### src/rtl/sync_fifo_mem.sv
// DEPTH x WIDTH storage with one synchronous write port and one registered read port.
// Only the read-data register is reset; the array keeps its contents across reset.
module sync_fifo_mem #(
  parameter int unsigned DEPTH    = 16,
  parameter int unsigned WIDTH    = 8,
  parameter int unsigned PTR_ADDR = $clog2(DEPTH)
) (
  input  logic                clk_i,
  input  logic                clr_n_i,
  input  logic                wr_en_i,
  input  logic [PTR_ADDR-1:0] wr_addr_i,
  input  logic [WIDTH-1:0]    wdata_i,
  input  logic                rd_en_i,
  input  logic [PTR_ADDR-1:0] rd_addr_i,
  output logic [WIDTH-1:0]    rdata_o
);

  logic [WIDTH-1:0] r_mem [DEPTH];
  logic [WIDTH-1:0] r_rdata;

  always_ff @(posedge clk_i) begin
    if (wr_en_i) begin
      r_mem[wr_addr_i] <= wdata_i;
    end
  end

  // Holds the last word read when no read is accepted.
  always_ff @(posedge clk_i or negedge clr_n_i) begin
    if (!clr_n_i) begin
      r_rdata <= '0;
    end else if (rd_en_i) begin
      r_rdata <= r_mem[rd_addr_i];
    end
  end

  assign rdata_o = r_rdata;

endmodule

### src/rtl/sync_fifo.sv
// Single-clock FIFO: binary pointers with wrap-toggle flags, registered overflow/underflow pulses.
// Storage and the registered read port live in sync_fifo_mem.
module sync_fifo #(
  parameter int unsigned DEPTH    = 16,
  parameter int unsigned WIDTH    = 8,
  parameter int unsigned PTR_ADDR = $clog2(DEPTH)
) (
  input  logic             clk_i,
  input  logic             clr_n_i,
  input  logic             wr_en_i,
  input  logic [WIDTH-1:0] wdata_i,
  input  logic             rd_en_i,
  output logic [WIDTH-1:0] rdata_o,
  output logic             full_o,
  output logic             empty_o,
  output logic             wr_error_o,
  output logic             rd_error_o
);

  localparam logic [PTR_ADDR-1:0] LastAddr = PTR_ADDR'(DEPTH - 1);

  logic [PTR_ADDR-1:0] r_wr_ptr, r_rd_ptr;
  logic                r_wr_toggle, r_rd_toggle;
  logic                r_wr_error, r_rd_error;
  logic                w_same_ptr, w_full, w_empty;
  logic                w_wr_accept, w_rd_accept;

  assign w_same_ptr  = (r_wr_ptr == r_rd_ptr);
  assign w_empty     = w_same_ptr && (r_wr_toggle == r_rd_toggle);
  assign w_full      = w_same_ptr && (r_wr_toggle != r_rd_toggle);
  // Both requests are judged against the pre-edge flags.
  assign w_wr_accept = wr_en_i && !w_full;
  assign w_rd_accept = rd_en_i && !w_empty;

  always_ff @(posedge clk_i or negedge clr_n_i) begin
    if (!clr_n_i) begin
      r_wr_ptr    <= '0;
      r_wr_toggle <= 1'b0;
    end else if (w_wr_accept) begin
      if (r_wr_ptr == LastAddr) begin
        r_wr_ptr    <= '0;
        r_wr_toggle <= ~r_wr_toggle;
      end else begin
        r_wr_ptr <= r_wr_ptr + PTR_ADDR'(1);
      end
    end
  end

  always_ff @(posedge clk_i or negedge clr_n_i) begin
    if (!clr_n_i) begin
      r_rd_ptr    <= '0;
      r_rd_toggle <= 1'b0;
    end else if (w_rd_accept) begin
      if (r_rd_ptr == LastAddr) begin
        r_rd_ptr    <= '0;
        r_rd_toggle <= ~r_rd_toggle;
      end else begin
        r_rd_ptr <= r_rd_ptr + PTR_ADDR'(1);
      end
    end
  end

  always_ff @(posedge clk_i or negedge clr_n_i) begin
    if (!clr_n_i) begin
      r_wr_error <= 1'b0;
      r_rd_error <= 1'b0;
    end else begin
      r_wr_error <= wr_en_i & w_full;
      r_rd_error <= rd_en_i & w_empty;
    end
  end

  sync_fifo_mem #(
    .DEPTH    (DEPTH),
    .WIDTH    (WIDTH),
    .PTR_ADDR (PTR_ADDR)
  ) u_mem (
    .clk_i     (clk_i),
    .clr_n_i   (clr_n_i),
    .wr_en_i   (w_wr_accept),
    .wr_addr_i (r_wr_ptr),
    .wdata_i   (wdata_i),
    .rd_en_i   (w_rd_accept),
    .rd_addr_i (r_rd_ptr),
    .rdata_o   (rdata_o)
  );

  assign full_o     = w_full;
  assign empty_o    = w_empty;
  assign wr_error_o = r_wr_error;
  assign rd_error_o = r_rd_error;

endmodule

### config.mk
export PLATFORM = asap7
export DESIGN_NAME = sync_fifo
export DESIGN_NICKNAME = d
export VERILOG_FILES = /design/src/rtl/sync_fifo_mem.sv /design/src/rtl/sync_fifo.sv
export SDC_FILE = /design/constraint.sdc
export NUM_CORES = 1
export LEC_CHECK = 0
export CORE_ASPECT_RATIO = 0.6
export CORE_MARGIN = 3
export CORE_UTILIZATION = 51
export CORNER = TC
export DETAILED_ROUTE_END_ITERATION = 10
export DONT_BUFFER_PORTS = 1
export PLACE_DENSITY = 0.71
export SETUP_SLACK_MARGIN = 40.0
export SYNTH_ARGS = -nofsm -noshare
export SYNTH_HDL_FRONTEND = slang
export SYNTH_SLANG_ARGS = --single-unit
### constraint.sdc
# times in ps, capacitances in fF
create_clock -name clk_i -period 280 [get_ports clk_i]
set_input_delay 14 -clock clk_i [delete_from_list [all_inputs] [get_ports clk_i]]
set_output_delay 14 -clock clk_i [all_outputs]
set_load 3 [all_outputs]
==> results of run 1 <==
## path summary, 6_finish.rpt
check	start	end	slack (ps)	cells after the start
max	r_rd_ptr[0]	u_mem.r_mem[8][1]	-24	7
min	rd_en_i	rd_error_o	1	5
max reg2reg	r_rd_ptr[0]	u_mem.r_mem[8][1]	-24	7
min reg2reg	u_mem.r_mem[9][0]	u_mem.r_mem[9][0]	66	2
max in group asynchronous	clr_n_i	u_mem.rdata_o[6]	247	5
min in group asynchronous	clr_n_i	rd_error_o	1	5
## layout make-up
cell class / instances / area [um2]
clock buffer: 24 / 5.74
clock inverter: 8 / 1.21
fill: 901 / 79.2
inverter: 18 / 0.860
multi-input combinational: 510 / 53.3
sequential: 148 / 44.9
tap: 80 / 2.33
tie: 20 / 0.875
timing repair buffer: 100 / 10.5
## placed cells by master, fill, tap and decap left out, types with 12 or more instances in the layout
| cell | count |
|---|---|
| NOR2x2_ASAP7_75t_R | 18 |
| BUFx3_ASAP7_75t_R | 23 |
| BUFx6f_ASAP7_75t_R | 22 |
| AND2x2_ASAP7_75t_R | 56 |
| BUFx10_ASAP7_75t_R | 16 |
| AND3x1_ASAP7_75t_R | 13 |
| AO21x1_ASAP7_75t_R | 136 |
| NAND2x1_ASAP7_75t_R | 17 |
| NOR2x1_ASAP7_75t_R | 107 |
| DFFHQNx1_ASAP7_75t_R | 128 |
| AOI22x1_ASAP7_75t_R | 12 |
| INVx1_ASAP7_75t_R | 15 |
| TIEHIx1_ASAP7_75t_R | 20 |
| DFFASRHQNx1_ASAP7_75t_R | 20 |
| AO21x2_ASAP7_75t_R | 43 |
| BUFx2_ASAP7_75t_R | 47 |
## repair_timing
item                       CTS  global route
gates cloned                 2             5
gates resized for setup     10            30
setup buffers                1             1
setup endpoints to repair  148           149
pin swaps                    9            17
hold buffers                45             1
hold endpoints to repair   168             1
## worst max-delay path, stage by stage (launching register included)
cell and delay (ps):
DFFASRHQNx1_ASAP7_75t_R 69, XOR2x2_ASAP7_75t_R 32, OR5x2_ASAP7_75t_R 63, BUFx12f_ASAP7_75t_R 28, AND4x1_ASAP7_75t_R 25, BUFx6f_ASAP7_75t_R 24
NAND2x1_ASAP7_75t_R 15, OA21x2_ASAP7_75t_R 22
## state kept, by name (all words and copies together), names as in the netlist
name           cells
rd_error_o         1
r_wr_toggle        1
u_mem.r_mem      128
r_rd_ptr           4
r_wr_ptr           4
r_rd_toggle        1
wr_error_o         1
u_mem.rdata_o      8
## power by group through the flow
stage               sequential, mW  combinational, mW  clock, mW
CTS                           1.46               1.87      0.727
floorplan                     1.46               1.63          0
finish                        1.47               1.95      0.726
global placement              1.48               1.78          0
detailed placement            1.48               1.80          0
global route                  1.49               2.03      0.746
## per-stage QoR
step                      setup TNS [ps]  total power [mW]  util (%)  hold slack [ps]  worst slack, ps
after global routing               -2869              4.26      60.2         0.000541            -30.0
final                              -2090              4.15      60.2             1.11            -24.3
after CTS                          -1302              4.06      59.2            0.371            -18.9
after detailed placement           -1259              3.28      53.6            -6.42            -20.2
after floorplan                     -682              3.09         -            -7.16            -18.6
after global placement             -1034              3.26      53.6            -6.38            -16.5
## layer usage
metal | vias up | global-route usage [%] | part of all wire, %
M1 | 2625 | - | -
M2 | 3846 | 16.7 | 40
M3 | 523 | 11.5 | 43
M4 | 28 | 2.24 | 15
M5 | 0 | 1.51 | 1.8
M6 | 0 | 0 | 0
M7 | - | 0 | 0
## cells by family after synthesis
family                    Yosys count
DFF                               148
other                               1
AOI/OAI and AO/OA                 233
xor gates and xnor gates           18
and+or+nand+nor                   256
buffers and inverters              83
==> flow_metrics.env, run 1 <==
export IMPL_outcome="complete, but fails checks"
export IMPL_failed_checks="setup timing"
export IMPL_timing_fmax_mhz=3290
export IMPL_seq_area_frac_synth_pct=43.0
export IMPL_m3_length_mm=1.01
export IMPL_global_route_wire_length_before_repair_mm=3.44
export IMPL_placementRows=40
export IMPL_dpl_instance_area_um2=107
export IMPL_min_clock_period_post_route_ps=304
export IMPL_drv_cap=0
export IMPL_yosys_area_top_type="DFFHQNx1_ASAP7_75t_R"
export IMPL_routed_wire_length_per_instance_um=2.59
export IMPL_finalNetCount=827
export IMPL_final_max_slew_violation_count=0
export IMPL_vias_per_cell=7.73
export IMPL_clock_power_share_pct=17.5
export IMPL_instances_no_fill=908
export IMPL_dp_hpwl_mm=1.43
export IMPL_yosys_top_cells_count="AO21x1_ASAP7_75t_R, DFFHQNx1_ASAP7_75t_R, NOR2x1_ASAP7_75t_R"
export IMPL_htree_num_levels=4
export IMPL_m4RoutedLength_um=350
export IMPL_grt_total_usage_pct=6.56
export IMPL_seq_power_share_pct=35.4
export IMPL_postLayoutCellArea_um2=120
export IMPL_total_cts_buffers=17
export IMPL_synthMostInstantiatedCell="AO21x1_ASAP7_75t_R"
export IMPL_async_reset_ff_share_pct=13.5
export IMPL_layout_worst_path_cycle_share_pct=109
export IMPL_hold_path_class="in2reg"
export IMPL_post_synth_top_flop="DFFHQNx1_ASAP7_75t_R"
export IMPL_die_height_um=17.1
export IMPL_width_of_the_die_um=24.5
export IMPL_skew_ps=5.90
export IMPL_netlist_top_cells_area="DFFHQNx1_ASAP7_75t_R, AO21x1_ASAP7_75t_R, NOR2x1_ASAP7_75t_R"
export IMPL_area_share_of_fa_ha_maj_cells_after_synthesis_pct=0
export IMPL_worst_ep_arrival_time_ps=375
export IMPL_grt_overflow=0
export IMPL_synthToLayoutAreaGrowth_pct=14.7
export IMPL_report_final_setup_viol=147
export IMPL_cts_root_buf="BUFx4_ASAP7_75t_R"
export IMPL_fp_coreArea_um2=199
export IMPL_crit_required_ps=351
export IMPL_drt_pass1_iterations=4
export IMPL_cts_reportedPaths_clkPinSlew_ps=18
export IMPL_drt_drc_violations_left=0
export IMPL_numPlacedInstances=821
export IMPL_hold_violations=0
export IMPL_start_util_pct=52.5
export IMPL_leakage_nw=99.2
export IMPL_unrepaired_setup_endpoints_after_global_routing="yes"
export IMPL_worst_margin_slew_ps=108
export IMPL_clock_path_buffers=2
export IMPL_worst_slew_margin_rel_pct=66.2
export IMPL_gp_routability_congestion=0.551
export IMPL_placement_io_buffers=0
export IMPL_switching_share_pct=33.3
export IMPL_post_route_cells_drive_above_1_share_pct=38.8
export IMPL_grt_pass1_vias=6188
export IMPL_total_number_of_vias=7022
export IMPL_crit_type="reg2reg"
export IMPL_post_synth_xor_area_fraction_pct=2.81
export IMPL_yosys_register_bits=148
export IMPL_die_area_um2=418
export IMPL_clock_latency_reported_for_the_late_side_of_the_worst_skew_pair_ps=85
export IMPL_route_layer_m2_wl_um=949
export IMPL_iteration_0_drc_markers=182
export IMPL_vdd_ir_drop_max_mv=10.5
export IMPL_ys_types=32
export IMPL_fraction_of_the_mapped_netlist_area_in_compound_gates_pct=22.8
export IMPL_avgSynthCellArea_um2=0.141
export IMPL_power_share_combinational_pct=47.1
export IMPL_insertedDiodeCount=0
export IMPL_grt_start_max_net_pins=33
export IMPL_cp_start_kind="register"
export IMPL_postRouteWirelength_mm=2.35
export IMPL_dominant_combinational_cell_family_by_area_after_synthesis="simple AND/OR/NAND/NOR gates"
export IMPL_synthesis_area_um2=104
export IMPL_clock_sink_count=148
export IMPL_category_of_the_worst_setup_path_capture_point="register"
export IMPL_synth_top_cell_area_share_pct=35.8
export IMPL_detail_route_antenna_nets=0
export IMPL_cell_internal_pwr_mw=2.77
export IMPL_power_density_nw_per_um2=34700
export IMPL_timing_final_ws_setup_ps=-24.3
export IMPL_post_synth_inst_count=739
export IMPL_switching_power_mw=1.38
export IMPL_crit_path_max_fanout=20
export IMPL_clock_tree_from_tritoncts="done"
export IMPL_post_synth_and_or_nand_nor_area_fraction_pct=23.8
export IMPL_yosysWarnings=1
export IMPL_io_pins=24
(Power assumes the default switching activity.)
==> inputs of run 2 (changes only) <==
Settings changed: ABC_AREA set to 1, SLEW_MARGIN set to 20.
==> flow_metrics.env, run 2 <==
export IMPL_yosys_top_cells_count="OAI21x1_ASAP7_75t_R, INVx1_ASAP7_75t_R, DFFHQNx1_ASAP7_75t_R"
export IMPL_ys_types=27
export IMPL_crit_buf_inv=2
export IMPL_postRouteWirelength_mm=3.09
export IMPL_switching_share_pct=42.0
export IMPL_setup_reg_to_reg_worst_slack_ps=-22
export IMPL_yosys_register_bits=148
export IMPL_routed_wire_length_per_instance_um=2.56
export IMPL_vdd_ir_drop_max_mv=13.9
export IMPL_worst_slew_margin_rel_pct=40.3
export IMPL_cell_family_with_most_cp_delay="buffers and inverters"
export IMPL_clock_latency_reported_for_the_late_side_of_the_worst_skew_pair_ps=88
export IMPL_gp_routability_congestion=0.597
export IMPL_synthMostInstantiatedCell="OAI21x1_ASAP7_75t_R"
export IMPL_worst_hold_path_num_cells=5
export IMPL_route_layer_m2_wl_mm=1.30
export IMPL_post_synth_inst_count=975
export IMPL_netlist_top_cells_area="DFFHQNx1_ASAP7_75t_R, OAI21x1_ASAP7_75t_R, NAND2x1_ASAP7_75t_R"
export IMPL_drt_pass1_iterations=4
export IMPL_report_final_setup_viol=144
export IMPL_post_route_cells_drive_above_1_share_pct=26.1
export IMPL_total_number_of_vias=8992
export IMPL_die_height_um=18.1
export IMPL_slowest_stage="DFFASRHQNx1_ASAP7_75t_R"
export IMPL_layout_worst_path_cycle_share_pct=108
export IMPL_cell_internal_pwr_mw=2.55
export IMPL_crit_type="reg2reg"
export IMPL_setup_total_negative_slack_ps=-1995
export IMPL_worst_margin_slew_ps=191
export IMPL_grt_total_usage_pct=7.81
export IMPL_io_pins=24
export IMPL_power_density_nw_per_um2=28800
export IMPL_clock_path_buffers=2
export IMPL_insertedDiodeCount=0
export IMPL_leakage_nw=128
export IMPL_failed_checks="setup timing"
export IMPL_yosysWarnings=1
export IMPL_grt_pass1_vias=7615
export IMPL_clock_tree_from_tritoncts="done"
export IMPL_async_reset_ff_share_pct=13.5
export IMPL_clock_power_share_pct=16.3
export IMPL_hold_violations=0
export IMPL_timing_final_ws_setup_ps=-22.4
export IMPL_critPathMostFrequentCell="NAND2x2_ASAP7_75t_R"
export IMPL_grt_start_max_net_pins=21
export IMPL_timing_fmax_mhz=3310
export IMPL_iteration_0_drc_markers=107
export IMPL_width_of_the_die_um=26.2
export IMPL_finalCoreUtilization_pct=65.1
export IMPL_whs_endpoint="u_mem.r_mem[13][3]"
export IMPL_die_area_um2=474
export IMPL_crit_required_ps=346
export IMPL_yosys_area_top_type="DFFHQNx1_ASAP7_75t_R"
export IMPL_r2r_worst_path_cells=8
export IMPL_cts_root_buf="BUFx4_ASAP7_75t_R"
export IMPL_avgSynthCellArea_um2=0.128
export IMPL_skew_ps=5.62
export IMPL_clock_sink_count=148
export IMPL_post_synth_top_flop="DFFHQNx1_ASAP7_75t_R"
export IMPL_htree_num_levels=4
export IMPL_synthToLayoutAreaGrowth_pct=22.1
export IMPL_global_route_wire_length_before_repair_mm=4.51
export IMPL_detail_route_antenna_nets=0
export IMPL_n_fill_cell=1117
export IMPL_hold_ws_ps=7.48
export IMPL_unrepaired_setup_endpoints_after_global_routing="yes"
export IMPL_synthesis_area_um2=125
export IMPL_vias_per_cell=7.44
export IMPL_dp_hpwl_mm=2.14
export IMPL_seq_area_frac_synth_pct=36.0
export IMPL_synth_top_cell_area_share_pct=29.9
export IMPL_power_share_combinational_pct=55.6
export IMPL_start_util_pct=53.3
export IMPL_worst_ep_arrival_time_ps=368
export IMPL_switching_power_mw=1.85
export IMPL_cp_start_kind="register"
export IMPL_placementRows=43
export IMPL_placement_io_buffers=0
export IMPL_layout_common_cells="OAI21x1_ASAP7_75t_R, INVx1_ASAP7_75t_R, DFFHQNx1_ASAP7_75t_R"
export IMPL_m3_length_mm=1.24
export IMPL_drt_drc_violations_left=0
export IMPL_outcome="complete, but fails checks"
export IMPL_final_max_slew_violation_count=0
export IMPL_crit_path_max_fanout=8
export IMPL_grt_overflow=0
export IMPL_design_power_total_mw=4.39
export IMPL_largest_reg_flops=128
export IMPL_seq_power_share_pct=28.0
export IMPL_hold_path_class="in2reg"
export IMPL_path_cells="BUFx3, XNOR2x2, NAND2x2, NOR2x2, AOI21x1, BUFx5, NAND2x2, OAI21x1"
export IMPL_rr_endpoint="u_mem.r_mem[4][5]"
export IMPL_min_clock_period_post_route_ps=302
export IMPL_category_of_the_worst_setup_path_capture_point="register"
export IMPL_cts_reportedPaths_clkPinSlew_ps=16
export IMPL_m4RoutedLength_um=498
export IMPL_layout_commonest_cell="OAI21x1_ASAP7_75t_R"
export IMPL_drv_cap=0
export IMPL_max_stage_delay_ps=64
export IMPL_top_register="u_mem.r_mem"
export IMPL_total_cts_buffers=17
export IMPL_fp_coreArea_um2=234
export IMPL_worst_r2r_startpoint="r_rd_ptr[3]"
export IMPL_min_from="wdata_i[3]"
export IMPL_finalNetCount=1122
[run 2: through the flow]
step	worst slack (ps)	std cells	cell area (um2)
finish	-22.4	1209	152
global route	-26.9	1209	152
CTS	-11.5	1195	149
detailed placement	-11.0	1091	131
global placement	-7.37	1091	131
floorplan	5.30	994	127
[run 2: worst max-delay path by stage]
stage,from,end,slack (ps),cells after the start
floorplan,r_rd_ptr[0],u_mem.r_mem[3][5],5,9
global placement,r_rd_ptr[1],r_wr_ptr[3],-7,9
detailed placement,r_rd_ptr[1],r_wr_ptr[3],-11,9
CTS,r_rd_ptr[2],full_o,-11,5
global route,r_rd_ptr[3],r_wr_ptr[2],-27,8
finish,r_rd_ptr[3],u_mem.r_mem[4][5],-22,8
[run 2: per-layer routing]
metal	global-route usage, %	vias up	share of wire, %
M1	-	3358	-
M2	20.9	4940	42
M3	12.2	645	40
M4	3.76	49	16
M5	1.50	0	1.7
M6	0	0	0
M7	0	-	0
[run 2: power groups by stage]
stage                     clock network [mW]  logic (mW)  registers, mW
after global routing                   0.741        2.55           1.24
after detailed placement                   0        2.07           1.26
final                                  0.717        2.44           1.23
after global placement                     0        2.06           1.26
after floorplan                            0        1.79           1.24
after CTS                              0.720        2.35           1.23
[run 2: worst min-delay path: stages]
cell and delay (ps):
BUFx2_ASAP7_75t_R 15, BUFx2_ASAP7_75t_R 19, BUFx2_ASAP7_75t_R 30, NAND3x2_ASAP7_75t_R 19, NAND2x1_ASAP7_75t_R 7
[run 2: final cells by class]
type	instances	area (um2)	area share [%]
sequential	148	44.9	29.5
tie	20	0.875	0.574
timing repair buffer	162	20.5	13.4
clock inverter	6	0.496	0.326
inverter	173	8.03	5.28
clock buffer	26	5.88	3.86
tap	86	2.51	1.65
multi-input combinational	588	69.1	45.4
[run 2: cells by family after synthesis]
group                     share of synthesized area (%)
and+or+nand+nor                                    19.2
AOI/OAI and AO/OA                                  32.0
xor gates and xnor gates                           1.96
other                                            0.0351
buffers and inverters                              10.8
DFF                                                36.0
[run 2: timing repair]
action                                  in CTS  in global routing
pin swaps                                   52                 45
gates resized for setup                     97                 24
hold buffers                                43                  0
endpoints found under the hold margin      168                  0
endpoints found under the setup margin     148                148
gates cloned                                 6                  3
setup buffers                               23                 11
==> inputs of run 3 (changes only) <==
Settings changed: PLACE_DENSITY 0.71 to 0.68.
Clock period 280 ps to 340 ps, I/O delays scaled along.
==> flow_metrics.env, run 3 (same netlist as run 2, synthesis figures left out) <==
export IMPL_postRouteWirelength_mm=2.85
export IMPL_final_max_slew_violation_count=0
export IMPL_worst_ep_arrival_time_ps=395
export IMPL_finalNetCount=1065
export IMPL_setup_total_negative_slack_ps=0
export IMPL_hold_path_class="in2async"
export IMPL_synthToLayoutAreaGrowth_pct=13.1
export IMPL_outcome="finished clean"
export IMPL_layout_commonest_cell="OAI21x1_ASAP7_75t_R"
export IMPL_gp_routability_congestion=0.575
export IMPL_fp_coreArea_um2=234
export IMPL_total_number_of_vias=8644
export IMPL_worst_slew_margin_rel_pct=31.4
export IMPL_start_util_pct=53.3
export IMPL_seq_power_share_pct=30.3
export IMPL_setup_reg_to_reg_worst_slack_ps=20
export IMPL_clock_latency_reported_for_the_late_side_of_the_worst_skew_pair_ps=87
export IMPL_drv_cap=0
export IMPL_clock_path_buffers=2
export IMPL_min_clock_period_post_route_ps=320
export IMPL_clock_power_share_pct=17.3
export IMPL_switching_share_pct=42.7
export IMPL_grt_total_usage_pct=7.09
export IMPL_dp_hpwl_mm=2.00
export IMPL_detail_route_antenna_nets=0
export IMPL_cell_internal_pwr_mw=1.92
export IMPL_grt_overflow=0
export IMPL_power_density_nw_per_um2=23800
export IMPL_grt_pass1_vias=7355
export IMPL_placementRows=43
export IMPL_leakage_nw=112
export IMPL_timing_final_ws_setup_ps=20.0
export IMPL_skew_ps=6.18
export IMPL_global_route_wire_length_before_repair_mm=4.16
export IMPL_worst_r2r_startpoint="r_rd_ptr[2]"
export IMPL_postLayoutCellArea_um2=141
export IMPL_switching_power_mw=1.43
export IMPL_r2r_worst_path_cells=8
export IMPL_grt_start_max_net_pins=63
export IMPL_category_of_the_worst_setup_path_capture_point="register"
export IMPL_power_share_combinational_pct=52.4
export IMPL_placement_io_buffers=0
export IMPL_finalCoreUtilization_pct=60.3
export IMPL_crit_required_ps=415
export IMPL_cts_reportedPaths_clkPinSlew_ps=17
export IMPL_width_of_the_die_um=26.2
export IMPL_vdd_ir_drop_max_mv=10.1
export IMPL_cts_root_buf="BUFx4_ASAP7_75t_R"
export IMPL_largest_reg_flops=128
export IMPL_io_pins=24
export IMPL_crit_type="reg2reg"
export IMPL_die_area_um2=474
export IMPL_iteration_0_drc_markers=152
export IMPL_crit_path_max_fanout=62
export IMPL_hold_violations=0
export IMPL_unrepaired_setup_endpoints_after_global_routing="yes"
export IMPL_layout_common_cells="OAI21x1_ASAP7_75t_R, INVx1_ASAP7_75t_R, DFFHQNx1_ASAP7_75t_R"
export IMPL_vias_per_cell=7.50
export IMPL_n_fill_cell=1162
export IMPL_post_route_cells_drive_above_1_share_pct=19.5
export IMPL_die_height_um=18.1
export IMPL_timing_fmax_mhz=3130
export IMPL_top_register="u_mem.r_mem"
export IMPL_clock_sink_count=148
export IMPL_rr_endpoint="u_mem.r_mem[2][2]"
export IMPL_layout_worst_path_cycle_share_pct=94.1
export IMPL_minimum_setup_slack_after_placement_ps=26.9
export IMPL_worst_margin_slew_ps=219
export IMPL_drt_pass1_iterations=4
export IMPL_total_cts_buffers=17
export IMPL_htree_num_levels=4
export IMPL_cp_start_kind="register"
export IMPL_routed_wire_length_per_instance_um=2.47
export IMPL_dpl_instance_area_um2=127
export IMPL_clock_tree_from_tritoncts="done"
export IMPL_report_final_setup_viol=0
export IMPL_drt_drc_violations_left=0
export IMPL_insertedDiodeCount=0
export IMPL_design_power_total_mw=3.35
-- run 3: changes by cell type in the layout (fill, tap and decap cells not counted), sizes merged --
cell,before,now
INV,179,180
BUF,188,130
-- run 3: power by group through the flow --
stage          Sequential, mW  Clock [mW]  Combinational (mW)
3_3_place_gp             1.04           0                1.59
4_1_cts                  1.02       0.582                1.65
6_report                 1.02       0.582                1.76
3_5_place_dp             1.04           0                1.60
5_1_grt                  1.03       0.599                1.84
2_1_floorplan            1.02           0                1.43
-- run 3: cell type report --
class | count | area (um2) | area share [%]
Clock buffer | 25 | 5.76 | 4.08
Sequential cell | 148 | 44.9 | 31.8
Clock inverter | 7 | 0.539 | 0.382
Timing Repair Buffer | 105 | 11.7 | 8.31
Multi-Input combinational cell | 588 | 67.1 | 47.5
Tap cell | 86 | 2.51 | 1.78
Tie cell | 20 | 0.875 | 0.620
Inverter | 173 | 7.76 | 5.50
-- run 3: layer usage --
| layer | routed length, um | track usage (%) | up-vias |
|---|---|---|---|
| M3 | 1110 | 10.9 | 592 |
| M1 | - | - | 3252 |
| M2 | 1220 | 19.3 | 4759 |
| M7 | 0 | 0 | - |
| M5 | 39 | 1.19 | 0 |
| M6 | 0 | 0 | 0 |
| M4 | 480 | 3.50 | 41 |
-- run 3: worst max-delay path: stages, from the launching register on --
cell	delay, ps
DFFASRHQNx1_ASAP7_75t_R	61
BUFx3_ASAP7_75t_R	26
XOR2x2_ASAP7_75t_R	36
NOR2x1_ASAP7_75t_R	17
NAND2x2_ASAP7_75t_R	18
OAI21x1_ASAP7_75t_R	19
BUFx24_ASAP7_75t_R	35
OAI21x1_ASAP7_75t_R	37
OAI21x1_ASAP7_75t_R	16
-- run 3: stage by stage --
stage / instances / hold slack (ps)
global placement: 1054 / -3.40
global route: 1152 / 1.51
CTS: 1130 / 1.72
finish: 1152 / 4.06
floorplan: 994 / -4.16
detailed placement: 1054 / -3.38
-- run 3: worst max-delay path by stage --
stage                startpoint           endpoint  slack (ps)  cells past startpoint
floorplan           r_rd_ptr[2]   u_mem.rdata_o[0]          61                      7
global placement    r_wr_ptr[1]  u_mem.r_mem[9][4]          28                      8
detailed placement  r_rd_ptr[0]   u_mem.rdata_o[5]          27                      9
CTS                 r_rd_ptr[2]        r_wr_ptr[3]          39                      7
global route        r_rd_ptr[2]  u_mem.r_mem[2][2]          16                      8
finish              r_rd_ptr[2]  u_mem.r_mem[2][2]          20                      8
-- run 3: repair_timing --
| item | 4_1_cts | 5_1_grt |
|---|---|---|
| hold buffers | 36 | 0 |
| pin swaps | 1 | 24 |
| setup endpoints to repair | 132 | 140 |
| setup buffers | 8 | 16 |
| gates resized for setup | 8 | 50 |
| endpoints found under the hold margin | 160 | 0 |
| gates cloned | 0 | 6 |
